[src/rtl/round_key_pkg.sv]
// Shared constants and types for the DES key schedule: PC-1/PC-2 tables,
// per-round shift schedule and subkey/half-key types.
package round_key_pkg;

    localparam int unsigned NUM_ROUNDS = 16;
    localparam int unsigned KEY_W      = 64;
    localparam int unsigned SUBKEY_W   = 48;
    localparam int unsigned HALF_W     = 28;

    typedef logic [SUBKEY_W-1:0] subkey_t;
    typedef logic [HALF_W-1:0]   half_key_t;

    // Entries are DES bit numbers, 1 = MSB of the source vector
    localparam int unsigned PC1 [56] = '{
        57, 49, 41, 33, 25, 17,  9,
         1, 58, 50, 42, 34, 26, 18,
        10,  2, 59, 51, 43, 35, 27,
        19, 11,  3, 60, 52, 44, 36,
        63, 55, 47, 39, 31, 23, 15,
         7, 62, 54, 46, 38, 30, 22,
        14,  6, 61, 53, 45, 37, 29,
        21, 13,  5, 28, 20, 12,  4
    };

    localparam int unsigned PC2 [48] = '{
        14, 17, 11, 24,  1,  5,
         3, 28, 15,  6, 21, 10,
        23, 19, 12,  4, 26,  8,
        16,  7, 27, 20, 13,  2,
        41, 52, 31, 37, 47, 55,
        30, 40, 51, 45, 33, 48,
        44, 49, 39, 56, 34, 53,
        46, 42, 50, 36, 29, 32
    };

    localparam int unsigned SHIFTS [NUM_ROUNDS] = '{
        1, 1, 2, 2, 2, 2, 2, 2, 1, 2, 2, 2, 2, 2, 2, 1
    };

    // High when any byte of the key has even parity
    function automatic logic parity_err(input logic [KEY_W-1:0] key);
        logic       err;
        logic [7:0] by;
        err = 1'b0;
        for (int b = 0; b < 8; b++) begin
            by  = 8'(key >> (8 * b));
            err = err | ~(^by);
        end
        return err;
    endfunction

endpackage

[src/rtl/round_key_sched.sv]
// Combinational DES key schedule: user key -> K1..K16 in encryption order.
// Pure wiring: PC-1, cumulative left rotations, PC-2.
module round_key_sched
    import round_key_pkg::*;
(
    input  logic [KEY_W-1:0] user_key,
    output subkey_t          keys [NUM_ROUNDS]
);

    half_key_t   c  [NUM_ROUNDS+1];
    half_key_t   d  [NUM_ROUNDS+1];
    logic [55:0] cd0;
    logic [55:0] cd [NUM_ROUNDS+1];

    // PC-1 drops the parity bits and splits into C0/D0
    for (genvar j = 0; j < 56; j++) begin : g_pc1
        assign cd0[55-j] = user_key[KEY_W-PC1[j]];
    end

    assign c[0] = cd0[55:28];
    assign d[0] = cd0[27:0];

    for (genvar r = 0; r < NUM_ROUNDS; r++) begin : g_rot
        if (SHIFTS[r] == 2) begin : g_two
            assign c[r+1] = {c[r][HALF_W-3:0], c[r][HALF_W-1:HALF_W-2]};
            assign d[r+1] = {d[r][HALF_W-3:0], d[r][HALF_W-1:HALF_W-2]};
        end else begin : g_one
            assign c[r+1] = {c[r][HALF_W-2:0], c[r][HALF_W-1]};
            assign d[r+1] = {d[r][HALF_W-2:0], d[r][HALF_W-1]};
        end
    end

    for (genvar r = 0; r <= NUM_ROUNDS; r++) begin : g_cat
        assign cd[r] = {c[r], d[r]};
    end

    for (genvar r = 0; r < NUM_ROUNDS; r++) begin : g_key
        for (genvar j = 0; j < SUBKEY_W; j++) begin : g_pc2
            assign keys[r][SUBKEY_W-1-j] = cd[r+1][56-PC2[j]];
        end
    end

endmodule

[src/rtl/round_key.sv]
// Registered DES round-key generator with encryption/decryption ordering.
// Optional ROUND_KEY_PARITY_CHECK_EN adds a registered key_parity_err output.
module round_key
    import round_key_pkg::*;
(
    input  logic              clk,
    input  logic              rst,
    input  logic [KEY_W-1:0]  user_key,
    input  logic              encr_decr,
    output logic [47:0]       roundkey_1,
    output logic [47:0]       roundkey_2,
    output logic [47:0]       roundkey_3,
    output logic [47:0]       roundkey_4,
    output logic [47:0]       roundkey_5,
    output logic [47:0]       roundkey_6,
    output logic [47:0]       roundkey_7,
    output logic [47:0]       roundkey_8,
    output logic [47:0]       roundkey_9,
    output logic [47:0]       roundkey_10,
    output logic [47:0]       roundkey_11,
    output logic [47:0]       roundkey_12,
    output logic [47:0]       roundkey_13,
    output logic [47:0]       roundkey_14,
    output logic [47:0]       roundkey_15,
    output logic [47:0]       roundkey_16
`ifdef ROUND_KEY_PARITY_CHECK_EN
    ,
    output logic              key_parity_err
`endif
);

    subkey_t keys    [NUM_ROUNDS];
    subkey_t ordered [NUM_ROUNDS];

    round_key_sched u_sched (
        .user_key (user_key),
        .keys     (keys)
    );

    // Decryption uses the same schedule, reversed
    for (genvar i = 0; i < NUM_ROUNDS; i++) begin : g_order
        assign ordered[i] = encr_decr ? keys[i] : keys[NUM_ROUNDS-1-i];
    end

    always_ff @(posedge clk or posedge rst) begin
        if (rst) begin
            roundkey_1  <= '0;
            roundkey_2  <= '0;
            roundkey_3  <= '0;
            roundkey_4  <= '0;
            roundkey_5  <= '0;
            roundkey_6  <= '0;
            roundkey_7  <= '0;
            roundkey_8  <= '0;
            roundkey_9  <= '0;
            roundkey_10 <= '0;
            roundkey_11 <= '0;
            roundkey_12 <= '0;
            roundkey_13 <= '0;
            roundkey_14 <= '0;
            roundkey_15 <= '0;
            roundkey_16 <= '0;
        end else begin
            roundkey_1  <= ordered[0];
            roundkey_2  <= ordered[1];
            roundkey_3  <= ordered[2];
            roundkey_4  <= ordered[3];
            roundkey_5  <= ordered[4];
            roundkey_6  <= ordered[5];
            roundkey_7  <= ordered[6];
            roundkey_8  <= ordered[7];
            roundkey_9  <= ordered[8];
            roundkey_10 <= ordered[9];
            roundkey_11 <= ordered[10];
            roundkey_12 <= ordered[11];
            roundkey_13 <= ordered[12];
            roundkey_14 <= ordered[13];
            roundkey_15 <= ordered[14];
            roundkey_16 <= ordered[15];
        end
    end

`ifdef ROUND_KEY_PARITY_CHECK_EN
    always_ff @(posedge clk or posedge rst) begin
        if (rst) begin
            key_parity_err <= 1'b0;
        end else begin
            key_parity_err <= parity_err(user_key);
        end
    end
`endif

endmodule

[config.mk]
export PLATFORM = ihp-sg13g2
export DESIGN_NAME = round_key
export DESIGN_NICKNAME = d
export VERILOG_FILES = /design/src/rtl/round_key_pkg.sv /design/src/rtl/round_key_sched.sv /design/src/rtl/round_key.sv
export SDC_FILE = /design/constraint.sdc
export NUM_CORES = 1
export LEC_CHECK = 0
export BUFFER_PORTS_ARGS = -buffer_cell sg13g2_buf_2
export CELL_PAD_IN_SITES_DETAIL_PLACEMENT = 0
export CELL_PAD_IN_SITES_GLOBAL_PLACEMENT = 1
export CORE_MARGIN = 17
export CORE_UTILIZATION = 33
export DETAILED_ROUTE_END_ITERATION = 8
export PLACE_DENSITY_LB_ADDON = 0.1
export SETUP_SLACK_MARGIN = 0.05
export SKIP_CTS_REPAIR_TIMING = 1
export SLEW_MARGIN = 40
export SYNTH_ARGS = -nofsm -noshare
export SYNTH_HDL_FRONTEND = slang
export SYNTH_SLANG_ARGS = --single-unit
[constraint.sdc]
create_clock -name clk -period 14.2 [get_ports clk]
set_input_delay 2.84 -clock clk [delete_from_list [all_inputs] [get_ports clk]]
set_output_delay 2.84 -clock clk [all_outputs]
set_load 0.05 [all_outputs]
[ihp-sg13g2_excerpts/config.mk]
# Some lines of ihp-sg13g2/config.mk
# A value set with ?= is a default, which the design's own settings replace.
export DONT_USE_CELLS += \
sg13g2_lgcp_1 \
sg13g2_sighold \
sg13g2_slgcp_1 \
sg13g2_dfrbp_2
export CORE_MARGIN ?= 17.5
export PLACE_DENSITY ?= 0.65
export MIN_ROUTING_LAYER    ?= Metal2
export MAX_ROUTING_LAYER    ?= Metal5
[ihp-sg13g2_excerpts/tech.lef]
# Some lines of ihp-sg13g2/lef/sg13g2_tech.lef
LAYER Metal2
  TYPE ROUTING ;
  DIRECTION VERTICAL ;
  PITCH 0.48 ;
  WIDTH 0.20 ;
END Metal2
LAYER Metal3
  TYPE ROUTING ;
  DIRECTION HORIZONTAL ;
  PITCH 0.42 ;
  WIDTH 0.20 ;
END Metal3
LAYER Metal4
  TYPE ROUTING ;
  DIRECTION VERTICAL ;
  PITCH 0.48 ;
  WIDTH 0.20 ;
END Metal4
LAYER Metal5
  TYPE ROUTING ;
  DIRECTION HORIZONTAL ;
  PITCH 0.42 ;
  WIDTH 0.20 ;
END Metal5
# Some lines of ihp-sg13g2/lef/sg13g2_stdcell.lef
SITE CoreSite
  CLASS CORE ;
  SIZE 0.48 BY 3.78 ;
END CoreSite
[ihp-sg13g2_excerpts/setRC.tcl]
# Some lines of ihp-sg13g2/setRC.tcl
# Resistance in kohm and capacitance in pF, per um of wire. Final timing uses extracted values instead.
set_layer_rc -layer Metal2 -resistance 2.53519E-03 -capacitance 1.69121E-04
set_layer_rc -layer Metal3 -resistance 1.54329E-03 -capacitance 1.82832E-04
set_layer_rc -layer Metal4 -resistance 6.31424E-04 -capacitance 1.66454E-04
set_layer_rc -layer Metal5 -resistance 6.84051E-04 -capacitance 8.57431E-05
set_wire_rc -signal -resistance 2.07259E-03 -capacitance 1.73072E-04
set_wire_rc -clock -resistance 2.48603E-03 -capacitance 1.44812E-04
[ihp-sg13g2_excerpts/cells.lib]
/* An excerpt, not the whole library; the values are those that the flow read. Cells: for some kinds
   of gate, the type with the most instances after synthesis of the first run. It also covers part
   of the worst setup path after synthesis of the first run. Some of that path's arcs have their
   delay table, with only the index points near the path's slews and loads. Where several tables fit
   an arc's edges, the slowest sets its delay; tables that set no delay on this path are left out.
   The other tables are samples, cut to their first index points. Other cells, attributes and tables
   are omitted. */
/* ihp-sg13g2/lib/sg13g2_stdcell_typ_1p20V_25C.lib */
library (sg13g2_stdcell_typ_1p20V_25C) {
  delay_model : table_lookup;
  capacitive_load_unit (1,pf);
  leakage_power_unit : "1pW";
  time_unit : "1ns";
  voltage_unit : "1V";
  nom_temperature : 25;
  nom_voltage : 1.2;
  operating_conditions (sg13g2_stdcell_typ_1p20V_25C) {
    process : 1;
    temperature : 25;
    voltage : 1.2;
  }
  lu_table_template (TIMING_DELAY_7x7ds1) {
    variable_1 : input_net_transition;
    variable_2 : total_output_net_capacitance;
  }
  power_lut_template (passive_POWER_7x1ds1) {
    variable_1 : input_transition_time;
  }
  cell (sg13g2_buf_1) {
    area : 7.2576;
    cell_leakage_power : 110.317;
    pin (X) {
      direction : "output";
      function : "A";
    }
    pin (A) {
      direction : "input";
      capacitance : 0.00226339;
    }
  }
  cell (sg13g2_buf_16) {
    area : 45.36;
    pin (X) {
      direction : "output";
      function : "A";
      timing () {
        related_pin : "A";
        timing_sense : positive_unate;
        timing_type : combinational;
        cell_rise (TIMING_DELAY_7x7ds1) {
          index_1 ("0.0186, 0.0966");
          index_2 ("0.001, 0.3744, 0.624");
          values ( \
            "0.0559696, 0.129942, 0.174003", \
            "0.09361, 0.168776, 0.212744" \
          );
        }
      }
    }
    pin (A) {
      direction : "input";
      capacitance : 0.0170499;
    }
  }
  cell (sg13g2_dfrbpq_1) {
    area : 48.9888;
    cell_leakage_power : 510.516;
    pin (Q) {
      direction : "output";
      function : "IQ";
    }
    pin (CLK) {
      direction : "input";
      capacitance : 0.00276968;
      internal_power () {
        rise_power (passive_POWER_7x1ds1) {
          index_1 ("0.0186, 0.0966");
          values ( \
            "0.0110468, 0.0106605" \
          );
        }
      }
    }
    pin (D) {
      direction : "input";
      capacitance : 0.00141962;
    }
    pin (RESET_B) {
      direction : "input";
      capacitance : 0.00508666;
    }
    ff (IQ,IQN) {
      clear : "RESET_B'";
      clocked_on : "CLK";
      next_state : "D";
    }
  }
  cell (sg13g2_mux2_1) {
    area : 18.144;
    cell_leakage_power : 246.339;
    pin (X) {
      direction : "output";
      function : "(!S*A0)+(S*A1)";
      timing () {
        related_pin : "S";
        timing_sense : negative_unate;
        timing_type : combinational;
        when : "(A0 * !A1)";
        cell_fall (TIMING_DELAY_7x7ds1) {
          index_1 ("0.0186, 0.0966");
          index_2 ("0.001, 0.0234");
          values ( \
            "0.138607, 0.204684", \
            "0.171992, 0.237997" \
          );
        }
      }
    }
    pin (A0) {
      direction : "input";
      capacitance : 0.00278055;
    }
    pin (A1) {
      direction : "input";
      capacitance : 0.00288461;
    }
    pin (S) {
      direction : "input";
      capacitance : 0.00505031;
    }
  }
}
# [Word-level counts from Yosys, hierarchy flattened]
# Index checks and enable logic that the tools add are counted.
[totals] regBits=768 input_bits=67 out_inout_bits=768 word_cells=32
[op_classes] muxes=16
[ops] operator="$mux 48" n=16

# [Logic depth before layout (Yosys ltp)]
# Gate-level depths: netlist of the first run.
[logic_depth] depth_word=1 depth_mapped=5 mapped_depth_nobuf=1

# [Modules after synthesis]
# From an unflattened synthesis of the first run, not the netlist that was laid out.
[unflattened] hier_cells=2393 hier_area_um2=60301.6
[modules_own_cells] mod="round_key" n_inst=1 cells_per_inst=1625 area_each_um2=54727.7 seq_area_each_um2=37623.4
[modules_own_cells] mod="round_key_sched" n_inst=1 cells_per_inst=768 area_each_um2=5573.8 seq_area_each_um2=0.0

# [Least setup slack after synthesis of the first run]
# Ideal clock, no wire load.
[synth_path] path_kind="input -> register" from="input encr_decr" to="register roundkey_10[0]" setup_ps=122 t_arrival_ps=3309 t_required_ps=14078 slack_ps=10769 cell_stages=5 path_buffers=4 path_cell_list="buf_16 buf_16 buf_16 buf_16 mux2_1"
[synth_rtl] element="start: declaration" line_no="round_key.sv:9" rtl="input logic encr_decr,"
[synth_rtl] element="end signal: assignment" line_no="round_key.sv:73" rtl="roundkey_10 <= ordered[9];"
[synth_rtl] element="end: declaration" line_no="round_key.sv:19" rtl="output logic [47:0] roundkey_10,"

# [Cells and area after synthesis of the first run, for the excerpt's cell types]
[synth_cell_usage] cell="dfrbpq_1" n=688 area_um2=33704.3
[synth_cell_usage] cell="mux2_1" n=688 area_um2=12483.1
[synth_cell_usage] cell="buf_1" n=136 area_um2=987.0
[synth_cell_usage] cell="buf_16" n=38 area_um2=1723.7
[synth_cell_usage] cell="types not in the excerpt (4)" n=152 area_um2=1952.3
[synth_cell_usage] cell="total" n=1702 area_um2=50850.4

# [Slew, load and delay along the worst setup path after synthesis of the first run]
# Ideal clock, no wire load.
[synth_path_start] path_kind="input -> register" input_arrival_ns=2.8400
[synth_path_arcs] cell="buf_16" arc="A -> X" edge_in_out="rise -> rise" in_slew_ns=0.0000 fanout=4 load_pF=0.0435 arc_delay_ns=0.0554 t_out_ns=2.8954
[synth_path_arcs] cell="buf_16" arc="A -> X" edge_in_out="rise -> rise" in_slew_ns=0.0239 fanout=10 load_pF=0.1216 arc_delay_ns=0.0825 t_out_ns=2.9778
[synth_path_arcs] cell="buf_16" arc="A -> X" edge_in_out="rise -> rise" in_slew_ns=0.0440 fanout=10 load_pF=0.1734 arc_delay_ns=0.1026 t_out_ns=3.0804
[synth_path_arcs] cell="buf_16" arc="A -> X" edge_in_out="rise -> rise" in_slew_ns=0.0572 fanout=10 load_pF=0.0510 arc_delay_ns=0.0846 t_out_ns=3.1650
[synth_path_arcs] cell="mux2_1" arc="S -> X" edge_in_out="rise -> fall" in_slew_ns=0.0283 fanout=1 load_pF=0.0014 arc_delay_ns=0.1440 t_out_ns=3.3090
[synth_capture] t_arrival_ns=3.3090 t_required_ns=14.0777 slack_ns=10.7688

==> results of run 1 <==
## final timing paths
| path | endpoint | slack [ns] | cells after the start |
|---|---|---|---|
| setup / recovery | roundkey_10[29] | 9.61 | 9 |
| hold / removal | roundkey_15[34] | 2.72 | 2 |
| max in group clk | roundkey_11[18] | 9.72 | 9 |
| min in group asynchronous | roundkey_5[38] | 2.77 | 2 |
## placed cells by master, fill, tap and decap left out, drive strengths merged
master	netlist	layout
mux2	688	688
buf	325	1328
dfrbpq	688	688
inv	1	1
## registers in the layout, summed over array words and instances, names as in the netlist, 48 cells and up
register	cells
roundkey_14	48
roundkey_15	48
roundkey_3	48
roundkey_6	48
roundkey_13	48
roundkey_2	48
roundkey_5	48
roundkey_7	48
roundkey_12	48
roundkey_4	48
roundkey_10	48
roundkey_11	48
## through the flow
stage | instances | hold WS (ns) | utilization, %
floorplan | 1702 | 3.05 | -
global placement | 2592 | 3.06 | 37.0
detailed placement | 2592 | 3.07 | 37.0
CTS | 2705 | 2.63 | 40.4
global route | 2705 | 2.64 | 40.4
finish | 2705 | 2.72 | 40.4
## kinds of logic after synthesis
family	after synthesis
mux	688
flops	688
buf+inv	326
## worst max-delay path, cell delays in order
cell,delay [ns]
sg13g2_buf_2,0.06
sg13g2_inv_2,0.09
sg13g2_buf_1,0.25
sg13g2_buf_1,0.27
sg13g2_buf_1,0.26
sg13g2_buf_1,0.28
sg13g2_buf_1,0.26
sg13g2_buf_1,0.22
sg13g2_buf_1,0.23
## layout make-up
class / count / area [µm²] / area share, %
Timing Repair Buffer: 1215 / 10300 / 16.7
Clock buffer: 113 / 5130 / 8.32
Multi-Input combinational cell: 688 / 12500 / 20.3
Sequential cell: 688 / 33700 / 54.7
Inverter: 1 / 7.26 / 0.0118
## power by group through the flow
stage	Combinational, mW	Clock, mW	Sequential [mW]
after CTS	0.664	1.76	2.77
after global placement	0.663	0	2.79
after floorplan	0.239	0	3.07
after detailed placement	0.664	0	2.79
after global routing	0.689	1.82	2.78
final	0.657	1.75	2.77
## metal layers
layer   up-vias  track usage (%)
Metal1     8230                -
Metal2     8102             22.4
Metal3      129             18.0
Metal4        0           0.0412
Metal5        -                0
==> results_dict.tcl, run 1 <==
set metrics [dict create \
    synth_mux_area_share_pct 24.5 \
    clock-root-buffer "sg13g2_buf_16" \
    failed_checks "fanout limit" \
    total_non_filler_cell_area_in_the_finished_layout_um2 61600 \
    power.clock.fraction_pct 33.7 \
    synth-simple-area-share_pct 0 \
    irDropWorstVdd_uv 2410 \
    track_usage_pct 10.0 \
    power.net_switching_mw 1.09 \
    postSynth.topFlopCell "sg13g2_dfrbpq_1" \
    synth_compound_gate_area_share_pct 0 \
    viasPerCell 6.09 \
    route.layer.metal2.wl_um 71200 \
    buffer_ports.inserted 826 \
    synth_comb_area_leader "multiplexers" \
    worst_setup_path_category "primary input to async pin" \
    number_of_antenna_violations_at_the_first_check_in_global_routing 0 \
    routed_wl_um 145000 \
    detail_route.first_pass.iterations 4 \
    run_status "finished, violations left" \
    post_route_cells_drive_above_1_share_pct 34.8 \
    synth_fp_nets 1769 \
    seqPwrFrac_pct 53.6 \
    die-width_um 427 \
    htree_levels 4 \
    drc_errors 0 \
    pre_cts_ws_ns 9.22 \
    cts_inserted_buffers 103 \
    final_critical_path_setup_slack_ns 9.61 \
    worst_slew_margin_rel_pct 83.4 \
    cp-end-kind "async pin" \
    ys_ff_latch 688 \
    netlist_top_cells_count "sg13g2_dfrbpq_1 (688), sg13g2_mux2_1 (688), sg13g2_buf_1 (136), sg13g2_buf_2 (110), sg13g2_buf_8 (39)" \
    grt_pass1_wl_um 194000 \
    via_count 16461 \
    synthesis.instances 1702 \
    worstHoldStart "user_key[37]" \
    hpwl_um 114000 \
    synthesized_area_divided_by_synthesized_cell_count_um2 29.9 \
    die-height_um 427 \
    syn_area_um2 50900 \
    core-area_um2 153000 \
    start_util_pct 33.3 \
    cts.reportedPaths.clkPinSlew_ns 0.02 \
    grt_overflow 0 \
    rsz0062_at_grt "no" \
    rows 103 \
    cell_internal_pwr_mw 4.08 \
    wl_metal4_um 924 \
    route.antenna.remaining_nets 0 \
    grt_start_max_net_pins 17 \
    achievable-frequency_mhz 218 \
    tapCellCount 0 \
    ys_warn_count 1 \
    synth_area_leader_cell "sg13g2_dfrbpq_1" \
    critPathLaunchType "primary input" \
    synth.distinct_cells 8 \
    synth_largest_type_area_fraction_pct 66.3 \
    timing.final.crit_period_ns 4.59 \
    cts_buffer_depth 3 \
    io_pins 835 \
    gp_routability_congestion 0.608 \
    min_period_over_period_pct 32.4 \
    synth_top_cells_by_area "sg13g2_dfrbpq_1 (66%), sg13g2_mux2_1 (25%), sg13g2_buf_16 (3.4%)" \
    power.total_mw 5.17 \
    startpoint "rst" \
    synth-xor-area-share_pct 0 \
    hold_path.class "primary input to flip-flop" \
    cts_tree "built" \
    critPathRequiredTime_ns 14.37 \
    final-setup-viol-count 0 \
    final_net_count 2764 \
    max-cap-violations 0 \
    worstMarginPinSlew_ns 0.417 \
    ys_seq_area_share_pct 66.3 \
    max_slew_violations 0 \
    report.final.hold_viol_count 0 \
    total_leakage_power_nw 6180 \
    worst_ep_arrival_time_ns 4.77 \
    topRoutingLayerUsed "Metal4" \
    crit_fanout 8 \
    power.share.switching_pct 21.1 \
    n_fill_cell 8993 \
    total_die_area_um2 182000 \
    drt-initial-drc-count 754 \
    power_density_nw_per_um2 84.0 \
    antenna-diode-count 0 \
    fanout_violations 1 \
    wl_per_cell_um 53.6 \
    metal3_wirelength_um 72800 \
    placement.cell_area_um2 56500 \
    first_global_vias 18238 \
    fin_setup_tns_ns 0 \
    synthToLayoutAreaGrowth_pct 21.2 \
    clock_sinks 688 \
    comb_power_share_pct 12.7 \
]
Note: power is estimated with default switching activity, not from simulation.
==> inputs of run 2 (changes only) <==
==> constraint.sdc (replaced) <==
create_clock -name clk -period 3.95 [get_ports clk]
set_input_delay 0.79 -clock clk [delete_from_list [all_inputs] [get_ports clk]]
set_output_delay 0.79 -clock clk [all_outputs]
set_load 0.05 [all_outputs]
==> run 2 against run 1 <==
The flow still finishes with violations (fanout limit). Final area grew 0.13%. Global-route usage about the same. Final cell count increased by 0.18%. Utilization increased by 0.052 points. Non-clock buffer count increased by 5. Critical path depth decreased by 2. Clock power rose to 3.6 times the previous value. Count of clock-buffer cells in the layout stayed put. First-iteration DRC count increased by 7.8%. Flip-flop and latch count is the same. Sequential share of layout area fell by 0.071 points. Largest power group unchanged.
==> results_dict.tcl, run 2 (synthesis results as in run 1) <==
set metrics [dict create \
    post_route_cells_drive_above_1_share_pct 34.9 \
    worstMarginPinSlew_ns 0.350 \
    irDropWorstVdd_uv 4470 \
    buffer_ports.inserted 826 \
    final_net_count 2769 \
    power.clock.fraction_pct 33.7 \
    worst_setup_path_category "primary input to flip-flop" \
    cts_inserted_buffers 103 \
    route.antenna.remaining_nets 0 \
    timing.final.crit_period_ns 2.02 \
    max-cap-violations 0 \
    drt-initial-drc-count 813 \
    gr-usage-metal2_pct 22.6 \
    power.share.switching_pct 21.1 \
    io_pins 835 \
    number_of_antenna_violations_at_the_first_check_in_global_routing 0 \
    hold_path.class "primary input to flip-flop" \
    max_slew_violations 0 \
    final-setup-viol-count 0 \
    gp_routability_congestion 0.601 \
    first_global_vias 18315 \
    hold-worst-slack_ns 0.655 \
    grt_start_max_net_pins 17 \
    die-height_um 427 \
    critPathRequiredTime_ns 4.17 \
    cts.reportedPaths.clkPinSlew_ns 0.02 \
    clock-root-buffer "sg13g2_buf_16" \
    tapCellCount 0 \
    start_util_pct 33.3 \
    rsz0062_at_grt "no" \
    seqPwrFrac_pct 53.6 \
    routed_wl_um 145000 \
    wl_per_cell_um 53.3 \
    power.net_switching_mw 3.93 \
    global_route.peak_usage_layer "Metal2" \
    worst_ep_arrival_time_ns 2.24 \
    rows 103 \
    grt_pass1_wl_um 193000 \
    cp-end-kind "flip-flop" \
    drc_errors 0 \
    grt_util_metal4_pct 0.101 \
    via_count 16511 \
    total_leakage_power_nw 6180 \
    antenna-diode-count 0 \
    total_die_area_um2 182000 \
    wl_metal4_um 1400 \
    globalRoutemetal3Util_pct 17.7 \
    synthToLayoutAreaGrowth_pct 21.4 \
    htree_levels 4 \
    cts_tree "built" \
    critPathLaunchType "primary input" \
    crit_fanout 8 \
    cell_internal_pwr_mw 14.7 \
    detail_route.first_pass.iterations 4 \
    power_density_nw_per_um2 301 \
    min_period_over_period_pct 51.1 \
    achievable-frequency_mhz 496 \
    most_common_cell_after_layout_fill_and_taps_aside "sg13g2_buf_2" \
    startpoint "encr_decr" \
    cts_buffer_depth 3 \
    grt_overflow 0 \
    die-width_um 427 \
    hpwl_um 114000 \
    viasPerCell 6.09 \
    run_status "finished, violations left" \
    core-area_um2 153000 \
    report.final.hold_viol_count 0 \
    metal3_wirelength_um 71400 \
    failed_checks "fanout limit" \
    worst_slew_margin_rel_pct 86.0 \
    fin_setup_tns_ns 0 \
    comb_power_share_pct 12.7 \
    route.layer.metal2.wl_um 71700 \
    worstSetupEndpoint "roundkey_11[18]" \
    track_usage_pct 9.99 \
    mostFrequentLayoutCells "sg13g2_buf_2 (831), sg13g2_mux2_1 (688), sg13g2_dfrbpq_1 (688), sg13g2_buf_1 (387), sg13g2_buf_16 (113)" \
    fanout_violations 1 \
    clock_sinks 688 \
]
## run 2: worst max-delay path: stages
cell and delay, ns:
sg13g2_buf_2 0.19, sg13g2_buf_8 0.15, sg13g2_buf_1 0.20, sg13g2_buf_1 0.25, sg13g2_buf_1 0.21, sg13g2_buf_1 0.25, sg13g2_mux2_1 0.21
## run 2: how the worst min path moves through the flow
stage | start | end | slack (ns) | cells after the start
after floorplan | user_key[28] | roundkey_15[31] | 1.0 | 2
after global placement | user_key[23] | roundkey_5[35] | 0.99 | 2
after detailed placement | user_key[23] | roundkey_5[35] | 1.0 | 2
after CTS | user_key[23] | roundkey_5[35] | 0.57 | 2
after global routing | user_key[23] | roundkey_5[35] | 0.56 | 2
final | user_key[23] | roundkey_5[35] | 0.65 | 2
## run 2: per-stage QoR
step | area [µm²] | utilization [%] | instances | power (mW) | setup WS (ns)
global placement | 56600 | 37.1 | 2597 | 12.4 | 1.52
floorplan | 50900 | - | 1702 | 11.7 | 1.46
detailed placement | 56600 | 37.1 | 2597 | 12.4 | 1.50
CTS | 61700 | 40.4 | 2710 | 18.7 | 1.92
global route | 61700 | 40.4 | 2710 | 19.0 | 1.84
finish | 61700 | 40.4 | 2710 | 18.6 | 1.93
## run 2: power groups by stage
stage          clock network, mW  registers, mW  logic, mW
3_3_place_gp                   0           10.0       2.39
4_1_cts                     6.29           9.97       2.39
5_1_grt                     6.54           10.0       2.48
2_1_floorplan                  0           10.8      0.857
3_5_place_dp                   0           10.0       2.39
6_report                    6.26           9.96       2.36
## run 2: area by class of cell
type	instances	area, µm²
Fill cell	8996	91000
Sequential cell	688	33700
Multi-Input combinational cell	688	12500
Timing Repair Buffer	1220	10400
Clock buffer	113	5130
Inverter	1	18.1
## run 2: layer usage
metal,vias up,part of all wire (%)
Metal3,122,49
Metal1,8240,-
Metal5,-,0.090
Metal2,8147,50
Metal4,2,0.97
==> inputs of run 3 (changes only) <==
==> constraint.sdc (replaced) <==
create_clock -name clk -period 1.65 [get_ports clk]
set_input_delay 0.33 -clock clk [delete_from_list [all_inputs] [get_ports clk]]
set_output_delay 0.33 -clock clk [all_outputs]
set_load 0.05 [all_outputs]
==> run 3 against run 2 <==
The flow still finishes with violations (fanout limit). Global-route usage is 0.23 points higher. Final area is 1.8% higher. Worst hold slack got worse by 0.42 ns. Count of clock-buffer cells in the layout unchanged. Sequential share of layout area fell by 0.96 points. Final cell count is 2.7% higher. Highest routed layer unchanged.
==> results_dict.tcl, run 3 (synthesis results as in run 1) <==
set metrics [dict create \
    run_status "finished, violations left" \
    failed_checks "fanout limit" \
    metal3_wirelength_um 74300 \
    routed_wl_um 148000 \
    total_die_area_um2 182000 \
    track_usage_pct 10.2 \
    cpLargestDelayFamily "flip-flops" \
    cts_tree "built" \
    timing.final.crit_period_ns 1.13 \
    rsz0062_at_grt "no" \
    gp_routability_congestion 0.596 \
    fin_util_pct 41.1 \
    htree_levels 4 \
    number_of_antenna_violations_at_the_first_check_in_global_routing 2 \
    grt_overflow 0 \
    worst-path-buf-inv 1 \
    critical_path.max_stage_delay_ns 0.25 \
    wl_per_cell_um 53.1 \
    post_route_cells_drive_above_1_share_pct 37.5 \
    multi_input_area_um2 12500 \
    cts_inserted_buffers 103 \
    critical_path_depth 1 \
    grt_pass1_wl_um 198000 \
    fanout_violations 1 \
    power_density_nw_per_um2 710 \
    die-width_um 427 \
    drt-initial-drc-count 694 \
    rows 103 \
    min_path_cells 2 \
    final_net_count 2841 \
    io_pins 835 \
    critPathRequiredTime_ns 1.32 \
    critical_path.slowest_cell "sg13g2_dfrbpq_1" \
    viasPerCell 6.06 \
    synthToLayoutAreaGrowth_pct 23.5 \
    buffer_ports.inserted 826 \
    fin_setup_tns_ns 0 \
    worst_setup_path_category "flip-flop to output pin" \
    worstMarginPinSlew_ns 0.376 \
    cp-end-kind "output pin" \
    die-height_um 427 \
    max_slew_violations 0 \
    clock-root-buffer "sg13g2_buf_16" \
    route.layer.metal2.wl_um 72200 \
    total_leakage_power_nw 6150 \
    drc_errors 0 \
    irDropWorstVdd_uv 10700 \
    crit_fanout 2 \
    final-setup-viol-count 0 \
    hold_path.class "primary input to flip-flop" \
    n_fill_cell 8887 \
    cts_buffer_depth 3 \
    wl_metal4_um 1200 \
    tapCellCount 0 \
    min_period_over_period_pct 68.7 \
    achievable-frequency_mhz 882 \
    via_count 16864 \
    worstPathCellList "buf_2" \
    worst_ep_arrival_time_ns 0.80 \
    most_common_cell_after_layout_fill_and_taps_aside "sg13g2_buf_2" \
    mostFrequentLayoutCells "sg13g2_buf_2 (897), sg13g2_mux2_1 (688), sg13g2_dfrbpq_1 (688), sg13g2_buf_1 (363), sg13g2_buf_16 (114)" \
    cts.reportedPaths.clkPinSlew_ns 0.02 \
    route.antenna.remaining_nets 0 \
    start_util_pct 33.3 \
    clock_sinks 688 \
    detail_route.first_pass.iterations 6 \
    first_global_vias 18559 \
    hpwl_um 117000 \
    report.final.hold_viol_count 0 \
    regArea_um2 33700 \
    critPathLaunchType "flip-flop" \
    core-area_um2 153000 \
    worst_slew_margin_rel_pct 85.0 \
    max-cap-violations 0 \
    grt_start_max_net_pins 17 \
]
[run 3: cell count changes in the layout (fill, tap and decap cells not counted), sizes merged]
| cell | change |
|---|---|
| antennanp | +1 |
| buf | +72 |
[run 3: cell type report]
cell class	instances	area share (%)
Inverter	1	0.0549
Clock buffer	113	8.16
Antenna cell	1	0.00866
Sequential cell	688	53.7
Timing Repair Buffer	1292	18.3
Multi-Input combinational cell	688	19.9
[run 3: per-stage QoR]
stage / setup slack, ns / instance area (µm²) / instances / power [mW] / hold slack, ns
3_5_place_dp: 0.173 / 57700 / 2669 / 29.9 / 0.587
6_report: 0.516 / 62800 / 2783 / 44.6 / 0.230
3_3_place_gp: 0.274 / 57700 / 2666 / 29.9 / 0.580
4_1_cts: 0.377 / 62800 / 2782 / 44.8 / 0.0573
5_1_grt: 0.288 / 62800 / 2782 / 45.7 / 0.0748
2_1_floorplan: 0.353 / 50900 / 1702 / 27.9 / 0.537
[run 3: per-layer routing]
layer	vias to the layer above	share of wire [%]	GRT usage, %
Metal5	-	0.0095	0
Metal4	2	0.81	0.0756
Metal3	130	50	18.5
Metal2	8328	49	22.6
Metal1	8404	-	-
[run 3: worst paths after layout]
kind | from | end
setup / recovery | roundkey_8[14] | roundkey_16[21]
hold / removal | user_key[62] | roundkey_7[27]
max in group asynchronous | rst | roundkey_3[25]
min in group asynchronous | rst | roundkey_6[42]
[run 3: power by group]
part	total, mW	switching, mW	internal, mW
sequential	23.9	0.421	23.4
combinational	5.79	3.99	1.80
clock	15.0	5.03	9.93
